<file path="config.mk">
export PLATFORM = ihp-sg13g2
export DESIGN_NAME = multicycle_controller
export DESIGN_NICKNAME = d
export VERILOG_FILES = /design/src/rtl/multicycle_controller_pkg.sv /design/src/rtl/mips_decoder.sv /design/src/rtl/multicycle_controller.sv
export SDC_FILE = /design/constraint.sdc
export NUM_CORES = 1
export LEC_CHECK = 0
export BUFFER_PORTS_ARGS = -buffer_cell sg13g2_buf_2
export CAP_MARGIN = 20
export CORE_AREA = 18 18 110 113
export CTS_BUF_LIST = sg13g2_buf_16
export CTS_CLUSTER_DIAMETER = 150
export DETAILED_ROUTE_END_ITERATION = 8
export DIE_AREA = 0 0 128 131
export HOLD_SLACK_MARGIN = 0.06
export PLACE_DENSITY_LB_ADDON = 0.2
export SYNTH_ARGS = -nofsm -noshare
export SYNTH_HDL_FRONTEND = slang
export SYNTH_SLANG_ARGS = --single-unit
</file>
<file path="constraint.sdc">
create_clock -name in_clk -period 2.19 [get_ports in_clk]
set_input_delay 0.219 -clock in_clk [delete_from_list [all_inputs] [get_ports in_clk]]
set_output_delay 0.219 -clock in_clk [all_outputs]
set_load 0.05 [all_outputs]
</file>
<file path="src/rtl/multicycle_controller_pkg.sv">
`default_nettype none
// ============================================================================
// Module      : multicycle_controller_pkg
// Description : Shared definitions for the multi-cycle MIPS-31 control unit.
//               It holds the opcode/funct codes, ALU operation codes, the PC
//               and write-back source encodings, the FSM state type and the
//               decoded-instruction record passed from decoder to FSM.
// Revision    : 1.0 - initial release
// ============================================================================
package multicycle_controller_pkg;

    // Primary opcodes, instruction bits [31:26]
    localparam logic [5:0] c_op_rtype = 6'h00;
    localparam logic [5:0] c_op_j     = 6'h02;
    localparam logic [5:0] c_op_jal   = 6'h03;
    localparam logic [5:0] c_op_beq   = 6'h04;
    localparam logic [5:0] c_op_bne   = 6'h05;
    localparam logic [5:0] c_op_addi  = 6'h08;
    localparam logic [5:0] c_op_addiu = 6'h09;
    localparam logic [5:0] c_op_slti  = 6'h0A;
    localparam logic [5:0] c_op_sltiu = 6'h0B;
    localparam logic [5:0] c_op_andi  = 6'h0C;
    localparam logic [5:0] c_op_ori   = 6'h0D;
    localparam logic [5:0] c_op_xori  = 6'h0E;
    localparam logic [5:0] c_op_lui   = 6'h0F;
    localparam logic [5:0] c_op_lw    = 6'h23;
    localparam logic [5:0] c_op_sw    = 6'h2B;

    // R-type function codes, instruction bits [5:0]
    localparam logic [5:0] c_fn_sll  = 6'h00;
    localparam logic [5:0] c_fn_srl  = 6'h02;
    localparam logic [5:0] c_fn_sra  = 6'h03;
    localparam logic [5:0] c_fn_sllv = 6'h04;
    localparam logic [5:0] c_fn_srlv = 6'h06;
    localparam logic [5:0] c_fn_srav = 6'h07;
    localparam logic [5:0] c_fn_jr   = 6'h08;
    localparam logic [5:0] c_fn_add  = 6'h20;
    localparam logic [5:0] c_fn_addu = 6'h21;
    localparam logic [5:0] c_fn_sub  = 6'h22;
    localparam logic [5:0] c_fn_subu = 6'h23;
    localparam logic [5:0] c_fn_and  = 6'h24;
    localparam logic [5:0] c_fn_or   = 6'h25;
    localparam logic [5:0] c_fn_xor  = 6'h26;
    localparam logic [5:0] c_fn_nor  = 6'h27;
    localparam logic [5:0] c_fn_slt  = 6'h2A;
    localparam logic [5:0] c_fn_sltu = 6'h2B;

    // ALU operation codes
    localparam logic [3:0] c_alu_add  = 4'h0;
    localparam logic [3:0] c_alu_addu = 4'h1;
    localparam logic [3:0] c_alu_sub  = 4'h2;
    localparam logic [3:0] c_alu_subu = 4'h3;
    localparam logic [3:0] c_alu_and  = 4'h4;
    localparam logic [3:0] c_alu_or   = 4'h5;
    localparam logic [3:0] c_alu_xor  = 4'h6;
    localparam logic [3:0] c_alu_nor  = 4'h7;
    localparam logic [3:0] c_alu_slt  = 4'h8;
    localparam logic [3:0] c_alu_sltu = 4'h9;
    localparam logic [3:0] c_alu_sll  = 4'hA;
    localparam logic [3:0] c_alu_srl  = 4'hB;
    localparam logic [3:0] c_alu_sra  = 4'hC;
    localparam logic [3:0] c_alu_lui  = 4'hD;

    // PC source select
    localparam logic [1:0] c_pc_plus4  = 2'b00;
    localparam logic [1:0] c_pc_branch = 2'b01;
    localparam logic [1:0] c_pc_jump   = 2'b10;
    localparam logic [1:0] c_pc_rs     = 2'b11;

    // Register write-back source select
    localparam logic [1:0] c_rd_alu  = 2'b00;
    localparam logic [1:0] c_rd_mem  = 2'b01;
    localparam logic [1:0] c_rd_link = 2'b10;

    localparam logic [4:0] c_link_reg = 5'd31;

    typedef enum logic [2:0] {
        ST_FETCH  = 3'd0,
        ST_DECODE = 3'd1,
        ST_EXEC   = 3'd2,
        ST_MEM    = 3'd3,
        ST_WB     = 3'd4,
        ST_TRAP   = 3'd7
    } state_t;

    // Instruction class flags plus datapath selects, produced by the decoder
    typedef struct packed {
        logic       illegal;
        logic       is_branch;
        logic       is_j;
        logic       is_jal;
        logic       is_jr;
        logic       is_lw;
        logic       is_sw;
        logic       rs_rena;
        logic       rt_rena;
        logic [4:0] rd_addr;
        logic [1:0] rd_sel;
        logic       ext_signed;
        logic       alu_a_sel;
        logic       alu_b_sel;
        logic [3:0] alu_sel;
    } dec_t;

endpackage
`default_nettype wire

</file>
<file path="src/rtl/mips_decoder.sv">
`default_nettype none
// ============================================================================
// Module      : mips_decoder
// Description : Purely combinational MIPS-31 instruction decoder. Classifies
//               the instruction and produces register-read enables, the
//               destination register, write-back source and ALU controls.
//               No state gating happens here; the controller does that.
// Ports       : i_instruction  32  instruction register contents
//               o_dec          --  decoded fields (dec_t)
// Revision    : 1.0 - initial release
// ============================================================================
module mips_decoder
    import multicycle_controller_pkg::*;
(
    input  logic [31:0] i_instruction,
    output dec_t        o_dec
);

    logic [5:0] w_op;
    logic [5:0] w_fn;
    logic [4:0] w_rt;
    logic [4:0] w_rd;
    logic       w_unused;

    assign w_op = i_instruction[31:26];
    assign w_fn = i_instruction[5:0];
    assign w_rt = i_instruction[20:16];
    assign w_rd = i_instruction[15:11];

    // rs number, shamt and immediate are routed by the datapath directly
    assign w_unused = ^{i_instruction[25:21], i_instruction[10:6]};

    always_comb begin
        o_dec = '0;
        case (w_op)
            c_op_rtype: begin
                o_dec.rd_addr = w_rd;
                o_dec.rs_rena = 1'b1;
                o_dec.rt_rena = 1'b1;
                case (w_fn)
                    c_fn_add:  o_dec.alu_sel = c_alu_add;
                    c_fn_addu: o_dec.alu_sel = c_alu_addu;
                    c_fn_sub:  o_dec.alu_sel = c_alu_sub;
                    c_fn_subu: o_dec.alu_sel = c_alu_subu;
                    c_fn_and:  o_dec.alu_sel = c_alu_and;
                    c_fn_or:   o_dec.alu_sel = c_alu_or;
                    c_fn_xor:  o_dec.alu_sel = c_alu_xor;
                    c_fn_nor:  o_dec.alu_sel = c_alu_nor;
                    c_fn_slt:  o_dec.alu_sel = c_alu_slt;
                    c_fn_sltu: o_dec.alu_sel = c_alu_sltu;
                    c_fn_sllv: o_dec.alu_sel = c_alu_sll;
                    c_fn_srlv: o_dec.alu_sel = c_alu_srl;
                    c_fn_srav: o_dec.alu_sel = c_alu_sra;
                    // Constant shifts take the amount from shamt, not rs
                    c_fn_sll, c_fn_srl, c_fn_sra: begin
                        o_dec.rs_rena   = 1'b0;
                        o_dec.alu_a_sel = 1'b1;
                        o_dec.alu_sel   = (w_fn == c_fn_sll) ? c_alu_sll :
                                          (w_fn == c_fn_srl) ? c_alu_srl : c_alu_sra;
                    end
                    c_fn_jr: begin
                        o_dec.is_jr   = 1'b1;
                        o_dec.rt_rena = 1'b0;
                        o_dec.rd_addr = 5'd0;
                    end
                    default: o_dec.illegal = 1'b1;
                endcase
            end
            c_op_addi, c_op_addiu, c_op_slti, c_op_sltiu,
            c_op_andi, c_op_ori, c_op_xori, c_op_lui: begin
                o_dec.rs_rena   = (w_op != c_op_lui);
                o_dec.rd_addr   = w_rt;
                o_dec.alu_b_sel = 1'b1;
                case (w_op)
                    c_op_addi:  begin o_dec.alu_sel = c_alu_add;  o_dec.ext_signed = 1'b1; end
                    c_op_addiu: begin o_dec.alu_sel = c_alu_addu; o_dec.ext_signed = 1'b1; end
                    c_op_slti:  begin o_dec.alu_sel = c_alu_slt;  o_dec.ext_signed = 1'b1; end
                    c_op_sltiu: begin o_dec.alu_sel = c_alu_sltu; o_dec.ext_signed = 1'b1; end
                    c_op_andi:  o_dec.alu_sel = c_alu_and;
                    c_op_ori:   o_dec.alu_sel = c_alu_or;
                    c_op_xori:  o_dec.alu_sel = c_alu_xor;
                    default:    o_dec.alu_sel = c_alu_lui;
                endcase
            end
            c_op_lw: begin
                o_dec.is_lw      = 1'b1;
                o_dec.rs_rena    = 1'b1;
                o_dec.rd_addr    = w_rt;
                o_dec.rd_sel     = c_rd_mem;
                o_dec.ext_signed = 1'b1;
                o_dec.alu_b_sel  = 1'b1;
                o_dec.alu_sel    = c_alu_addu;
            end
            c_op_sw: begin
                o_dec.is_sw      = 1'b1;
                o_dec.rs_rena    = 1'b1;
                o_dec.rt_rena    = 1'b1;
                o_dec.ext_signed = 1'b1;
                o_dec.alu_b_sel  = 1'b1;
                o_dec.alu_sel    = c_alu_addu;
            end
            c_op_beq, c_op_bne: begin
                // The ALU compare result arrives back as in_branch
                o_dec.is_branch  = 1'b1;
                o_dec.rs_rena    = 1'b1;
                o_dec.rt_rena    = 1'b1;
                o_dec.ext_signed = 1'b1;
                o_dec.alu_sel    = c_alu_subu;
            end
            c_op_j: o_dec.is_j = 1'b1;
            c_op_jal: begin
                o_dec.is_jal  = 1'b1;
                o_dec.rd_addr = c_link_reg;
                o_dec.rd_sel  = c_rd_link;
            end
            default: o_dec.illegal = 1'b1;
        endcase

        // Keep illegal encodings from leaking partial selects downstream
        if (o_dec.illegal) begin
            o_dec         = '0;
            o_dec.illegal = 1'b1;
        end
    end

endmodule
`default_nettype wire

</file>
<file path="src/rtl/multicycle_controller.sv">
`default_nettype none
// ============================================================================
// Module      : multicycle_controller
// Description : Multi-cycle MIPS-31 control unit. Sequences FETCH, DECODE,
//               EXEC, MEM and WB per instruction, handshakes with a shared
//               memory via in_mem_ready, and traps on illegal instructions or
//               on a memory stall longer than MEM_WAIT_MAX cycles.
// Ports       : in_clk, in_rst_n            clock / async active-low reset
//               in_instruction, in_branch   IR contents, ALU branch result
//               in_mem_ready                memory completed request
//               out_ir_wena .. out_alu_sel  datapath control
//               out_state                   current FSM state
//               out_illegal, out_mem_timeout sticky trap causes
// Revision    : 1.0 - initial release
// ============================================================================
module multicycle_controller
    import multicycle_controller_pkg::*;
#(
    parameter int unsigned MEM_WAIT_MAX    = 15,
    parameter int unsigned WAIT_CNT_W      = 8,
    parameter int unsigned TRAP_ON_ILLEGAL = 1
) (
    input  logic        in_clk,
    input  logic        in_rst_n,
    input  logic [31:0] in_instruction,
    input  logic        in_branch,
    input  logic        in_mem_ready,
    output logic        out_ir_wena,
    output logic        out_pc_wena,
    output logic [1:0]  out_pc_sel,
    output logic        out_mem_req,
    output logic        out_mem_wena,
    output logic        out_mem_addr_sel,
    output logic        out_rs_rena,
    output logic        out_rt_rena,
    output logic        out_rd_wena,
    output logic [4:0]  out_rd_addr,
    output logic [1:0]  out_rd_sel,
    output logic        out_ext_signed,
    output logic        out_alu_a_sel,
    output logic        out_alu_b_sel,
    output logic [3:0]  out_alu_sel,
    output logic [2:0]  out_state,
    output logic        out_illegal,
    output logic        out_mem_timeout
);

    localparam logic [WAIT_CNT_W-1:0] c_wait_last = WAIT_CNT_W'(MEM_WAIT_MAX - 1);

    state_t                r_state;
    state_t                w_next_state;
    logic [WAIT_CNT_W-1:0] r_wait_cnt;
    logic                  r_illegal;
    logic                  r_mem_timeout;

    dec_t       w_dec;
    logic       w_dec_valid;
    logic       w_dec_out;
    logic       w_wait_expired;
    logic       w_set_illegal;
    logic       w_set_timeout;
    logic       w_ir_wena;
    logic       w_pc_wena;
    logic [1:0] w_pc_sel;
    logic       w_mem_req;
    logic       w_mem_wena;
    logic       w_addr_sel;
    logic       w_rd_wena;

    mips_decoder u_decoder (
        .i_instruction (in_instruction),
        .o_dec         (w_dec)
    );

    // Last allowed waiting cycle: without ready now, the stall has lasted
    // MEM_WAIT_MAX cycles.
    assign w_wait_expired = (r_wait_cnt == c_wait_last);

    always_ff @(posedge in_clk or negedge in_rst_n) begin
        if (!in_rst_n) begin
            r_state <= ST_FETCH;
        end else begin
            r_state <= w_next_state;
        end
    end

    always_ff @(posedge in_clk or negedge in_rst_n) begin
        if (!in_rst_n) begin
            r_wait_cnt <= '0;
        end else if (w_next_state != r_state) begin
            r_wait_cnt <= '0;
        end else if (r_state == ST_FETCH || r_state == ST_MEM) begin
            r_wait_cnt <= r_wait_cnt + 1'b1;
        end
    end

    always_ff @(posedge in_clk or negedge in_rst_n) begin
        if (!in_rst_n) begin
            r_illegal     <= 1'b0;
            r_mem_timeout <= 1'b0;
        end else begin
            if (w_set_illegal) r_illegal <= 1'b1;
            if (w_set_timeout) r_mem_timeout <= 1'b1;
        end
    end

    always_comb begin
        w_next_state  = r_state;
        w_set_illegal = 1'b0;
        w_set_timeout = 1'b0;
        w_ir_wena     = 1'b0;
        w_pc_wena     = 1'b0;
        w_pc_sel      = c_pc_plus4;
        w_mem_req     = 1'b0;
        w_mem_wena    = 1'b0;
        w_addr_sel    = 1'b0;
        w_rd_wena     = 1'b0;
        w_dec_valid   = 1'b0;
        case (r_state)
            ST_FETCH: begin
                w_mem_req = 1'b1;
                if (in_mem_ready) begin
                    w_ir_wena    = 1'b1;
                    w_pc_wena    = 1'b1;
                    w_next_state = ST_DECODE;
                end else if (w_wait_expired) begin
                    w_set_timeout = 1'b1;
                    w_next_state  = ST_TRAP;
                end
            end
            ST_DECODE: begin
                w_dec_valid = 1'b1;
                if (w_dec.illegal) begin
                    if (TRAP_ON_ILLEGAL != 0) begin
                        w_set_illegal = 1'b1;
                        w_next_state  = ST_TRAP;
                    end else begin
                        w_next_state = ST_FETCH;
                    end
                end else begin
                    w_next_state = ST_EXEC;
                end
            end
            ST_EXEC: begin
                w_dec_valid = 1'b1;
                if (w_dec.is_branch) begin
                    w_pc_wena    = in_branch;
                    w_pc_sel     = c_pc_branch;
                    w_next_state = ST_FETCH;
                end else if (w_dec.is_j || w_dec.is_jal) begin
                    w_pc_wena    = 1'b1;
                    w_pc_sel     = c_pc_jump;
                    w_next_state = w_dec.is_jal ? ST_WB : ST_FETCH;
                end else if (w_dec.is_jr) begin
                    w_pc_wena    = 1'b1;
                    w_pc_sel     = c_pc_rs;
                    w_next_state = ST_FETCH;
                end else if (w_dec.is_lw || w_dec.is_sw) begin
                    w_next_state = ST_MEM;
                end else begin
                    w_next_state = ST_WB;
                end
            end
            ST_MEM: begin
                w_dec_valid = 1'b1;
                w_mem_req   = 1'b1;
                w_addr_sel  = 1'b1;
                w_mem_wena  = w_dec.is_sw;
                if (in_mem_ready) begin
                    w_next_state = w_dec.is_lw ? ST_WB : ST_FETCH;
                end else if (w_wait_expired) begin
                    w_set_timeout = 1'b1;
                    w_next_state  = ST_TRAP;
                end
            end
            ST_WB: begin
                w_dec_valid  = 1'b1;
                w_rd_wena    = 1'b1;
                w_next_state = ST_FETCH;
            end
            ST_TRAP: w_next_state = ST_TRAP;
            default: w_next_state = ST_FETCH;
        endcase
    end

    // While reset is held every output is forced low, so an in-flight memory
    // write is withdrawn in the same instant rather than at the next edge.
    assign w_dec_out = w_dec_valid & in_rst_n;

    assign out_ir_wena      = w_ir_wena  & in_rst_n;
    assign out_pc_wena      = w_pc_wena  & in_rst_n;
    assign out_pc_sel       = in_rst_n ? w_pc_sel : c_pc_plus4;
    assign out_mem_req      = w_mem_req  & in_rst_n;
    assign out_mem_wena     = w_mem_wena & in_rst_n;
    assign out_mem_addr_sel = w_addr_sel & in_rst_n;
    assign out_rd_wena      = w_rd_wena  & in_rst_n;

    assign out_rs_rena    = w_dec.rs_rena    & w_dec_out;
    assign out_rt_rena    = w_dec.rt_rena    & w_dec_out;
    assign out_ext_signed = w_dec.ext_signed & w_dec_out;
    assign out_alu_a_sel  = w_dec.alu_a_sel  & w_dec_out;
    assign out_alu_b_sel  = w_dec.alu_b_sel  & w_dec_out;
    assign out_rd_addr    = w_dec_out ? w_dec.rd_addr : 5'd0;
    assign out_rd_sel     = w_dec_out ? w_dec.rd_sel  : c_rd_alu;
    assign out_alu_sel    = w_dec_out ? w_dec.alu_sel : c_alu_add;

    assign out_state       = r_state;
    assign out_illegal     = r_illegal;
    assign out_mem_timeout = r_mem_timeout;

endmodule
`default_nettype wire

</file>
==> results of run 1 <==
==> cell usage after synthesis (2+ instances only) <==
| master | n | area, um^2 |
|---|---|---|
| nand2b_1 | 5 | 45.36 |
| nand4_1 | 3 | 32.66 |
| and2_1 | 9 | 81.65 |
| nor2b_1 | 14 | 127.0 |
| a21oi_1 | 12 | 108.9 |
| or3_1 | 2 | 25.40 |
| inv_1 | 11 | 59.88 |
| or2_1 | 6 | 54.43 |
| or4_2 | 2 | 32.66 |
| o21ai_1 | 16 | 145.2 |
| buf_8 | 3 | 70.76 |
| and3_1 | 2 | 25.40 |
| nand3b_1 | 2 | 25.40 |
| nand2_1 | 12 | 87.09 |
| a221oi_1 | 9 | 130.6 |
| a22oi_1 | 5 | 54.24 |
| dfrbpq_1 | 13 | 636.9 |
| nor4_1 | 2 | 21.77 |
| xnor2_1 | 2 | 29.03 |
| xor2_1 | 5 | 72.58 |
| nor3_2 | 2 | 32.66 |
| nand3_1 | 10 | 90.72 |
| a21o_1 | 4 | 50.80 |
| nor2_1 | 25 | 181.4 |
| buf_2 | 2 | 18.14 |
| nor3_1 | 9 | 81.65 |
| buf_1 | 3 | 21.77 |
==> registers in the layout, summed over array words and instances (netlist names) <==
signal / count
r_wait_cnt: 8
out_state: 3
out_illegal: 1
out_mem_timeout: 1
==> power by group <==
group	total [mW]	internal, mW	switching [mW]
Sequential	0.403	0.369	0.0340
Clock	0.267	0.201	0.0658
Combinational	0.429	0.150	0.279
==> kinds of logic after synthesis <==
kind of cell	synth area share, %
buffers and inverters	7.545
muxes	0.7397
xor gates and xnor gates	4.142
and+or+nand+nor	41.05
AOI/OAI and AO/OA	20.56
DFF	25.96
==> final cells by class <==
class	instances	area, um^2
repair buffers	65	569.7
clock buffers	3	136.1
multi-input cells	164	1631
flip-flops and latches	13	636.9
fillers	604	5278
inverters	11	59.88
clock inverters	1	5.443
==> metal layers <==
metal	vias to the layer above	global-route usage [%]
Metal1	828	-
Metal2	640	12.34
Metal3	15	8.478
Metal4	0	0
Metal5	-	0
==> worst max path at each step <==
stage | startpoint | end | cells past startpoint
after floorplan | out_state[1] | out_pc_wena | 3
after global routing | in_instruction[27] | out_rd_addr[3] | 9
final | in_instruction[2] | out_rt_rena | 8
after CTS | in_instruction[2] | out_rt_rena | 8
after detailed placement | in_instruction[4] | out_rt_rena | 8
after global placement | in_instruction[4] | out_rd_addr[0] | 8
==> critical path, cell delays in order <==
cell and delay (ps):
buf_2 70, or2_1 120, nor4_2 260, nand2b_1 140
o21ai_1 110, nor2_1 240, nor2b_1 160, buf_2 160
==> per-stage QoR <==
stage                     instances  hold slack, ps  cell area [um^2]  power (mW)
after floorplan                 197           297.7              2453      0.7140
after global placement          253           270.9              2898      0.8403
after detailed placement        253           272.8              2898      0.8417
after CTS                       257           279.8              3039       1.113
after global routing            257           292.9              3039       1.165
final                           257           275.5              3039       1.099
==> layout by cell type (no fill, tap or decap), drive strengths merged <==
cell type and instances:
buf 68, nor2 25, o21ai 16, nor2b 14, dfrbpq 13, a21oi 13
nand2 12, inv 12, nor3 11, nand3 10, and2 9, a221oi 9
or2 7, nand2b 5, a22oi 5, xor2 5, a21o 4, nand4 3
or3 3, or4 3, nor4 3, nand3b 2, xnor2 2, and3 2
mux2 1
==> results.toml, run 1 <==
[cts]
cts_root_buffer = "buf_16"
cts_buffer_depth = 2
hold_buffers = 0
postCtsSetupRepairBufs = 0
clkSinkCount = 13
numCtsBuffers = 3
path_clk_slew_ps = 20
cts_resized = 0
cts_tree = "built"
clock_latency_ps = 120
cts-htree-levels = 1

[placed_design]
port_buffers = 54
dp_slack_ps = 489.3
globalplace.congestion = 0.5561
detailed_place_hpwl_mm = 5.112

[yosys]
syn_area_per_cell_um2 = 12.45
synth_nets = 233
ys.warnings.count = 1
ys_ff_latch = 13
synth_ff_type = "dfrbpq_1"
synth_cell_types = 34
syn_inst = 197
synth-seq-area-share_pct = 25.96
syn_area_um2 = 2453

[floorplanning]
io_pins = 65
rows = 24
chipWidth_um = 128
initial_core_util_pct = 29.49
core_um2 = 8317
die_h_um = 131
dieArea_um2 = 16770
nWellTaps = 0

[timing]
rsz0062_at_grt = "false"
setup_tns_ps = 0
fanout_violations = 0
maxSlewViolCount = 0
slew_headroom_pct = 88.92
fin_skew_ps = 0.5066
finalCritPeriodShare_pct = 77.38
hold_viol = 0
finalWorstSetupSlack_ps = 495.4
fmax_mhz = 590.1
setup_viol_count_final = 0
worst_pin_slew_ps = 277.9
fin_crit_ps = 1695

[drt]
first_iter_violations = 91
routed.top_layer = "Metal4"
wirelength_mm = 6.134
drc = 0
wl_metal3_mm = 2.775
vias = 1483
avgViaCountPerCell = 5.770
routedWlPerCell_um = 23.87
metal4WireLength_um = 81
wirelength_metal2_mm = 3.277
drtAntennaViolNets = 0
firstDrtPassIters = 4

[power]
p_leak_nw = 333.9
ir_drop_mv = 2.208
powerDensity_nw_per_um2 = 361.5

[critical_path]
crit_type = "in2out"
critPathArrivalTime_ps = 1480
start_kind = "primary input"
reg2reg_depth = 8
required_ps = 1970
cp_max_fo = 7
rrSetupSlack_ps = 730
worstSetupEndpointType = "primary output"
worstReg2RegEnd = "r_wait_cnt[3]"
r2r-start = "out_state[1]"

[global_route]
grt_pass1_vias = 1553
grt_pass1_wl_mm = 9.835
grt.total_usage_pct = 5.116
grt_remaining_overflow = 0
grt_max_degree = 9
antenna_found_initial = 0

[final_layout]
final_util_pct = 36.54
n_antenna_cell = 0
syn_to_final_growth_pct = 23.89
finalNetCount = 294
drive_gt1_share_pct = 25.29

[min_path]
min_from = "out_mem_timeout"
holdPathStages = 2
whs_endpoint = "out_mem_timeout"
hp-class = "reg2reg"

[run_status]
status = "finished, final reports clean"

[flow_run]
max_cap_viol_count = 0
Note: power is estimated with default switching activity, not from simulation.
==> run 2: changes to the inputs <==
clock period = 1.7 ns   (was 2.19 ns; I/O delays follow)
==> run 2 against run 1 <==
- power is 31% higher
- largest power group unchanged
- via count increased by 2.1%
- register-to-register slack got worse by 390 ps
- critical path depth decreased by 1
- die area unchanged
- cell area grew 1.4%
- routed wire length rose by 1.4%
- clock skew about the same
- clock-buffer cell count stayed put
- core utilization grew 0.50 points
- critical endpoint is now out_rd_addr[3]
- sequential cell count unchanged
==> results.toml, run 2 (same netlist as run 1, synthesis figures left out) <==
[run_status]
status = "finished, final reports clean"

[power]
finalPower_mw = 1.434
p_leak_nw = 337.3
ir_drop_mv = 3.231
powerDensity_nw_per_um2 = 465.5

[floorplanning]
core_um2 = 8317
dieArea_um2 = 16770
nWellTaps = 0
initial_core_util_pct = 29.49
io_pins = 65
rows = 24
die_h_um = 131
chipWidth_um = 128

[global_route]
grt_pass1_wl_mm = 10.08
antenna_found_initial = 0
grt_max_degree = 9
grt_pass1_vias = 1631
grt.total_usage_pct = 5.214
grt_remaining_overflow = 0

[min_path]
hp-class = "in2async"

[placed_design]
dp_slack_ps = 171.7
placed_area_um2 = 2939
globalplace.congestion = 0.5622
detailed_place_hpwl_mm = 5.207
port_buffers = 54

[drt]
first_iter_violations = 115
firstDrtPassIters = 4
routed.top_layer = "Metal4"
wl_metal3_mm = 2.917
avgViaCountPerCell = 5.823
wirelength_mm = 6.219
drc = 0
vias = 1514
metal4WireLength_um = 12
routedWlPerCell_um = 23.92
drtAntennaViolNets = 0
wirelength_metal2_mm = 3.289

[cts]
hold_buffers = 0
cts_tree = "built"
postCtsSetupRepairBufs = 0
cts_buffer_depth = 2
cts_resized = 0
clock_latency_ps = 120
cts-htree-levels = 1
path_clk_slew_ps = 20
clkSinkCount = 13
cts_root_buffer = "buf_16"
numCtsBuffers = 3

[timing]
finalCritPeriodShare_pct = 90.42
worst_pin_slew_ps = 305.6
rsz0062_at_grt = "false"
fin_crit_ps = 1537
fanout_violations = 0
fin_skew_ps = 0.06764
fmax_mhz = 650.6
slew_headroom_pct = 87.81
maxSlewViolCount = 0
setup_tns_ps = 0
setup_viol_count_final = 0
hold_viol = 0
finalWorstSetupSlack_ps = 162.9

[flow_run]
max_cap_viol_count = 0

[critical_path]
rrSetupSlack_ps = 340
r2r-start = "out_state[0]"
start_kind = "primary input"
reg2reg_depth = 7
startpoint = "in_instruction[28]"
required_ps = 1530
cp_max_fo = 8
crit_type = "in2out"
crit_end = "out_rd_addr[3]"
worstReg2RegEnd = "r_wait_cnt[3]"
critPathArrivalTime_ps = 1370
worstSetupEndpointType = "primary output"

[final_layout]
multiInputGateArea_um2 = 1649
final_common_cell = "buf_2"
n_antenna_cell = 0
n_fill_cell = 575
drive_gt1_share_pct = 26.15
register_area_um2 = 636.9
design_area_um2 = 3081
syn_to_final_growth_pct = 25.59
largest_reg_flops = 8
regMostFlops = "r_wait_cnt"
final_cell_mix = "buf_2 (55), nor2_1 (25), o21ai_1 (16)"
final_util_pct = 37.04
finalNetCount = 297
## run 2: changes by cell type in the layout (fill, tap and decap cells not counted), sizes merged
cell  delta
buf      +3
## run 2: worst min path at each step
stage,to,slack (ps),cells after the start
after floorplan,out_illegal,270,0
after global placement,out_mem_timeout,270,2
after detailed placement,out_mem_timeout,270,2
after CTS,out_mem_timeout,260,1
after global routing,out_mem_timeout,260,1
final,out_mem_timeout,260,1
## run 2: cell type report
cell class	instances	area share [%]
clock buffer	3	4.417
sequential	13	20.67
inverter	11	1.943
clock inverter	1	0.1767
multi-input combinational	164	53.53
timing repair buffer	68	19.26
## run 2: where the power goes
part           internal [mW]  total, mW  switching, mW
Clock                  0.258      0.342         0.0836
Sequential             0.475      0.517         0.0415
Combinational          0.198      0.575          0.377
Total                  0.932       1.43          0.502
## run 2: worst max-delay path: stages
cell and delay, ps:
buf_2 100, nand3b_1 220, or3_2 280, o21ai_1 230, a221oi_1 130, nor2b_1 90
buf_2 160
## run 2: routing by layer
| metal | up-vias | global-route usage (%) |
|---|---|---|
| Metal5 | - | 0 |
| Metal4 | 0 | 0 |
| Metal3 | 4 | 8.846 |
| Metal2 | 678 | 12.31 |
| Metal1 | 832 | - |
## run 2: per-stage QoR
stage | hold WS, ps | std cells
after floorplan | 267.0 | 197
final | 256.1 | 260
after global routing | 265.0 | 260
after detailed placement | 273.5 | 256
after global placement | 272.8 | 256
after CTS | 255.7 | 260
==> run 3: changes to the inputs <==
clock period = 1.8 ns   (was 1.7 ns; I/O delays follow)
==> run 3 against run 2 <==
- sequential share of layout area up 0.086 points
- core utilization decreased by 0.15 points
- cell area decreased by 0.41%
- combinational power is 5.4% lower
- power decreased by 5.9%
- sequential cell count did not move
- critical path type unchanged
- register-to-register slack improved by 110 ps
- hold slack better by 22 ps
- first-iteration DRC count down 3.5%
- routed wire length increased by 0.84%
==> results.toml, run 3 (same netlist as run 1, synthesis figures left out) <==
[run_status]
status = "finished, final reports clean"

[floorplanning]
core_um2 = 8317
rows = 24
nWellTaps = 0
io_pins = 65
initial_core_util_pct = 29.49
chipWidth_um = 128
dieArea_um2 = 16770
die_h_um = 131

[critical_path]
rrSetupSlack_ps = 450
required_ps = 1620
reg2reg_depth = 8
cp_max_fo = 8
slowest_stage = "or3_2"
path_buf_inv = 2
slowest_delay_ps = 280
worstReg2RegEnd = "r_wait_cnt[0]"
cp_cell_sequence = "buf_2 > nand3b_1 > or3_2 > o21ai_1 > a221oi_1 > nor2b_1 > buf_2"
worstSetupEndpointType = "primary output"
critPathArrivalTime_ps = 1370
path_common_cell = "buf_2"
crit_type = "in2out"
critPathTopFamily = "simple AND/OR/NAND/NOR gates"
start_kind = "primary input"
r2r-start = "out_state[1]"

[timing]
setup_viol_count_final = 0
fin_hold_ws_ps = 278.5
finalCritPeriodShare_pct = 86.00
fin_crit_ps = 1548
fin_skew_ps = 0.7195
hold_viol = 0
fanout_violations = 0
setup_tns_ps = 0
slew_headroom_pct = 88.62
worst_pin_slew_ps = 285.4
fmax_mhz = 646.0
maxSlewViolCount = 0
rsz0062_at_grt = "false"

[cts]
cts_root_buffer = "buf_16"
cts_tree = "built"
path_clk_slew_ps = 20
hold_buffers = 0
postCtsSetupRepairBufs = 0
cts_buffer_depth = 2
clock_latency_ps = 120
clkSinkCount = 13
numCtsBuffers = 3
cts_resized = 0
cts-htree-levels = 1

[global_route]
antenna_found_initial = 0
grt_pass1_vias = 1625
grt_remaining_overflow = 0
grt_pass1_wl_mm = 10.16
grt_max_degree = 9
grt.total_usage_pct = 5.256

[final_layout]
final_cell_mix = "buf_2 (54), nor2_1 (25), o21ai_1 (16)"
multiInputGateArea_um2 = 1631
final_common_cell = "buf_2"
finalNetCount = 298
syn_to_final_growth_pct = 25.07
design_area_um2 = 3068
regMostFlops = "r_wait_cnt"
drive_gt1_share_pct = 24.90
n_antenna_cell = 0
n_fill_cell = 575
largest_reg_flops = 8
register_area_um2 = 636.9

[drt]
avgViaCountPerCell = 5.778
vias = 1508
wirelength_metal2_mm = 3.283
drtAntennaViolNets = 0
wl_metal3_mm = 2.932
firstDrtPassIters = 4
drc = 0
routedWlPerCell_um = 24.03
first_iter_violations = 111
wirelength_mm = 6.271
metal4WireLength_um = 55

[min_path]
hp-class = "reg2reg"
holdPathStages = 2
min_from = "out_mem_timeout"
whs_endpoint = "out_mem_timeout"

[placed_design]
globalplace.congestion = 0.5612
port_buffers = 54
detailed_place_hpwl_mm = 5.241
placed_area_um2 = 2927

[flow_run]
max_cap_viol_count = 0

[power]
finalPower_mw = 1.350
ir_drop_mv = 1.468
p_leak_nw = 337.9
powerDensity_nw_per_um2 = 439.9
run 3: cell type report:
cell class | count | share of cell area, %
clock buffer | 3 | 4.435
sequential | 13 | 20.76
clock inverter | 1 | 0.1774
timing repair buffer | 69 | 19.52
multi-input combinational | 164 | 53.16
inverter | 11 | 1.952
run 3: how the worst max path moves through the flow:
stage                             startpoint              to  depth (start not counted)
after floorplan                 out_state[1]     out_pc_wena                          3
after global placement    in_instruction[26]  out_rd_addr[3]                          7
after detailed placement  in_instruction[26]  out_rd_addr[3]                          7
after CTS                 in_instruction[26]  out_rd_addr[3]                          7
after global routing      in_instruction[28]     out_rt_rena                          8
final                     in_instruction[26]  out_rd_addr[1]                          7
run 3: metrics by stage:
stage / utilization (%) / std cells / setup WS [ps]
floorplan: - / 197 / 32.98
global placement: 35.19 / 257 / 234.2
detailed placement: 35.19 / 257 / 253.0
CTS: 36.89 / 261 / 238.3
global route: 36.89 / 261 / 79.10
finish: 36.89 / 261 / 251.9
run 3: power by group:
group	total (mW)	internal, mW	switching, mW
clock	0.326	0.244	0.0813
sequential	0.480	0.449	0.0313
combinational	0.544	0.187	0.357
run 3: metal layers:
layer	track usage, %	vias to the layer above	share of wire (%)
Metal1	-	833	-
Metal2	12.56	664	52
Metal3	8.803	11	47
Metal4	0	0	0.88
Metal5	0	-	0
run 3: worst reg2reg max path: cells and delay by family, from the launching register on:
kind | cells | stage delay, ps
muxes | 1 | 110
and+or+nand+nor | 2 | 360
DFF | 1 | 190
buffers and inverters | 3 | 440
AOI/OAI and AO/OA | 2 | 140
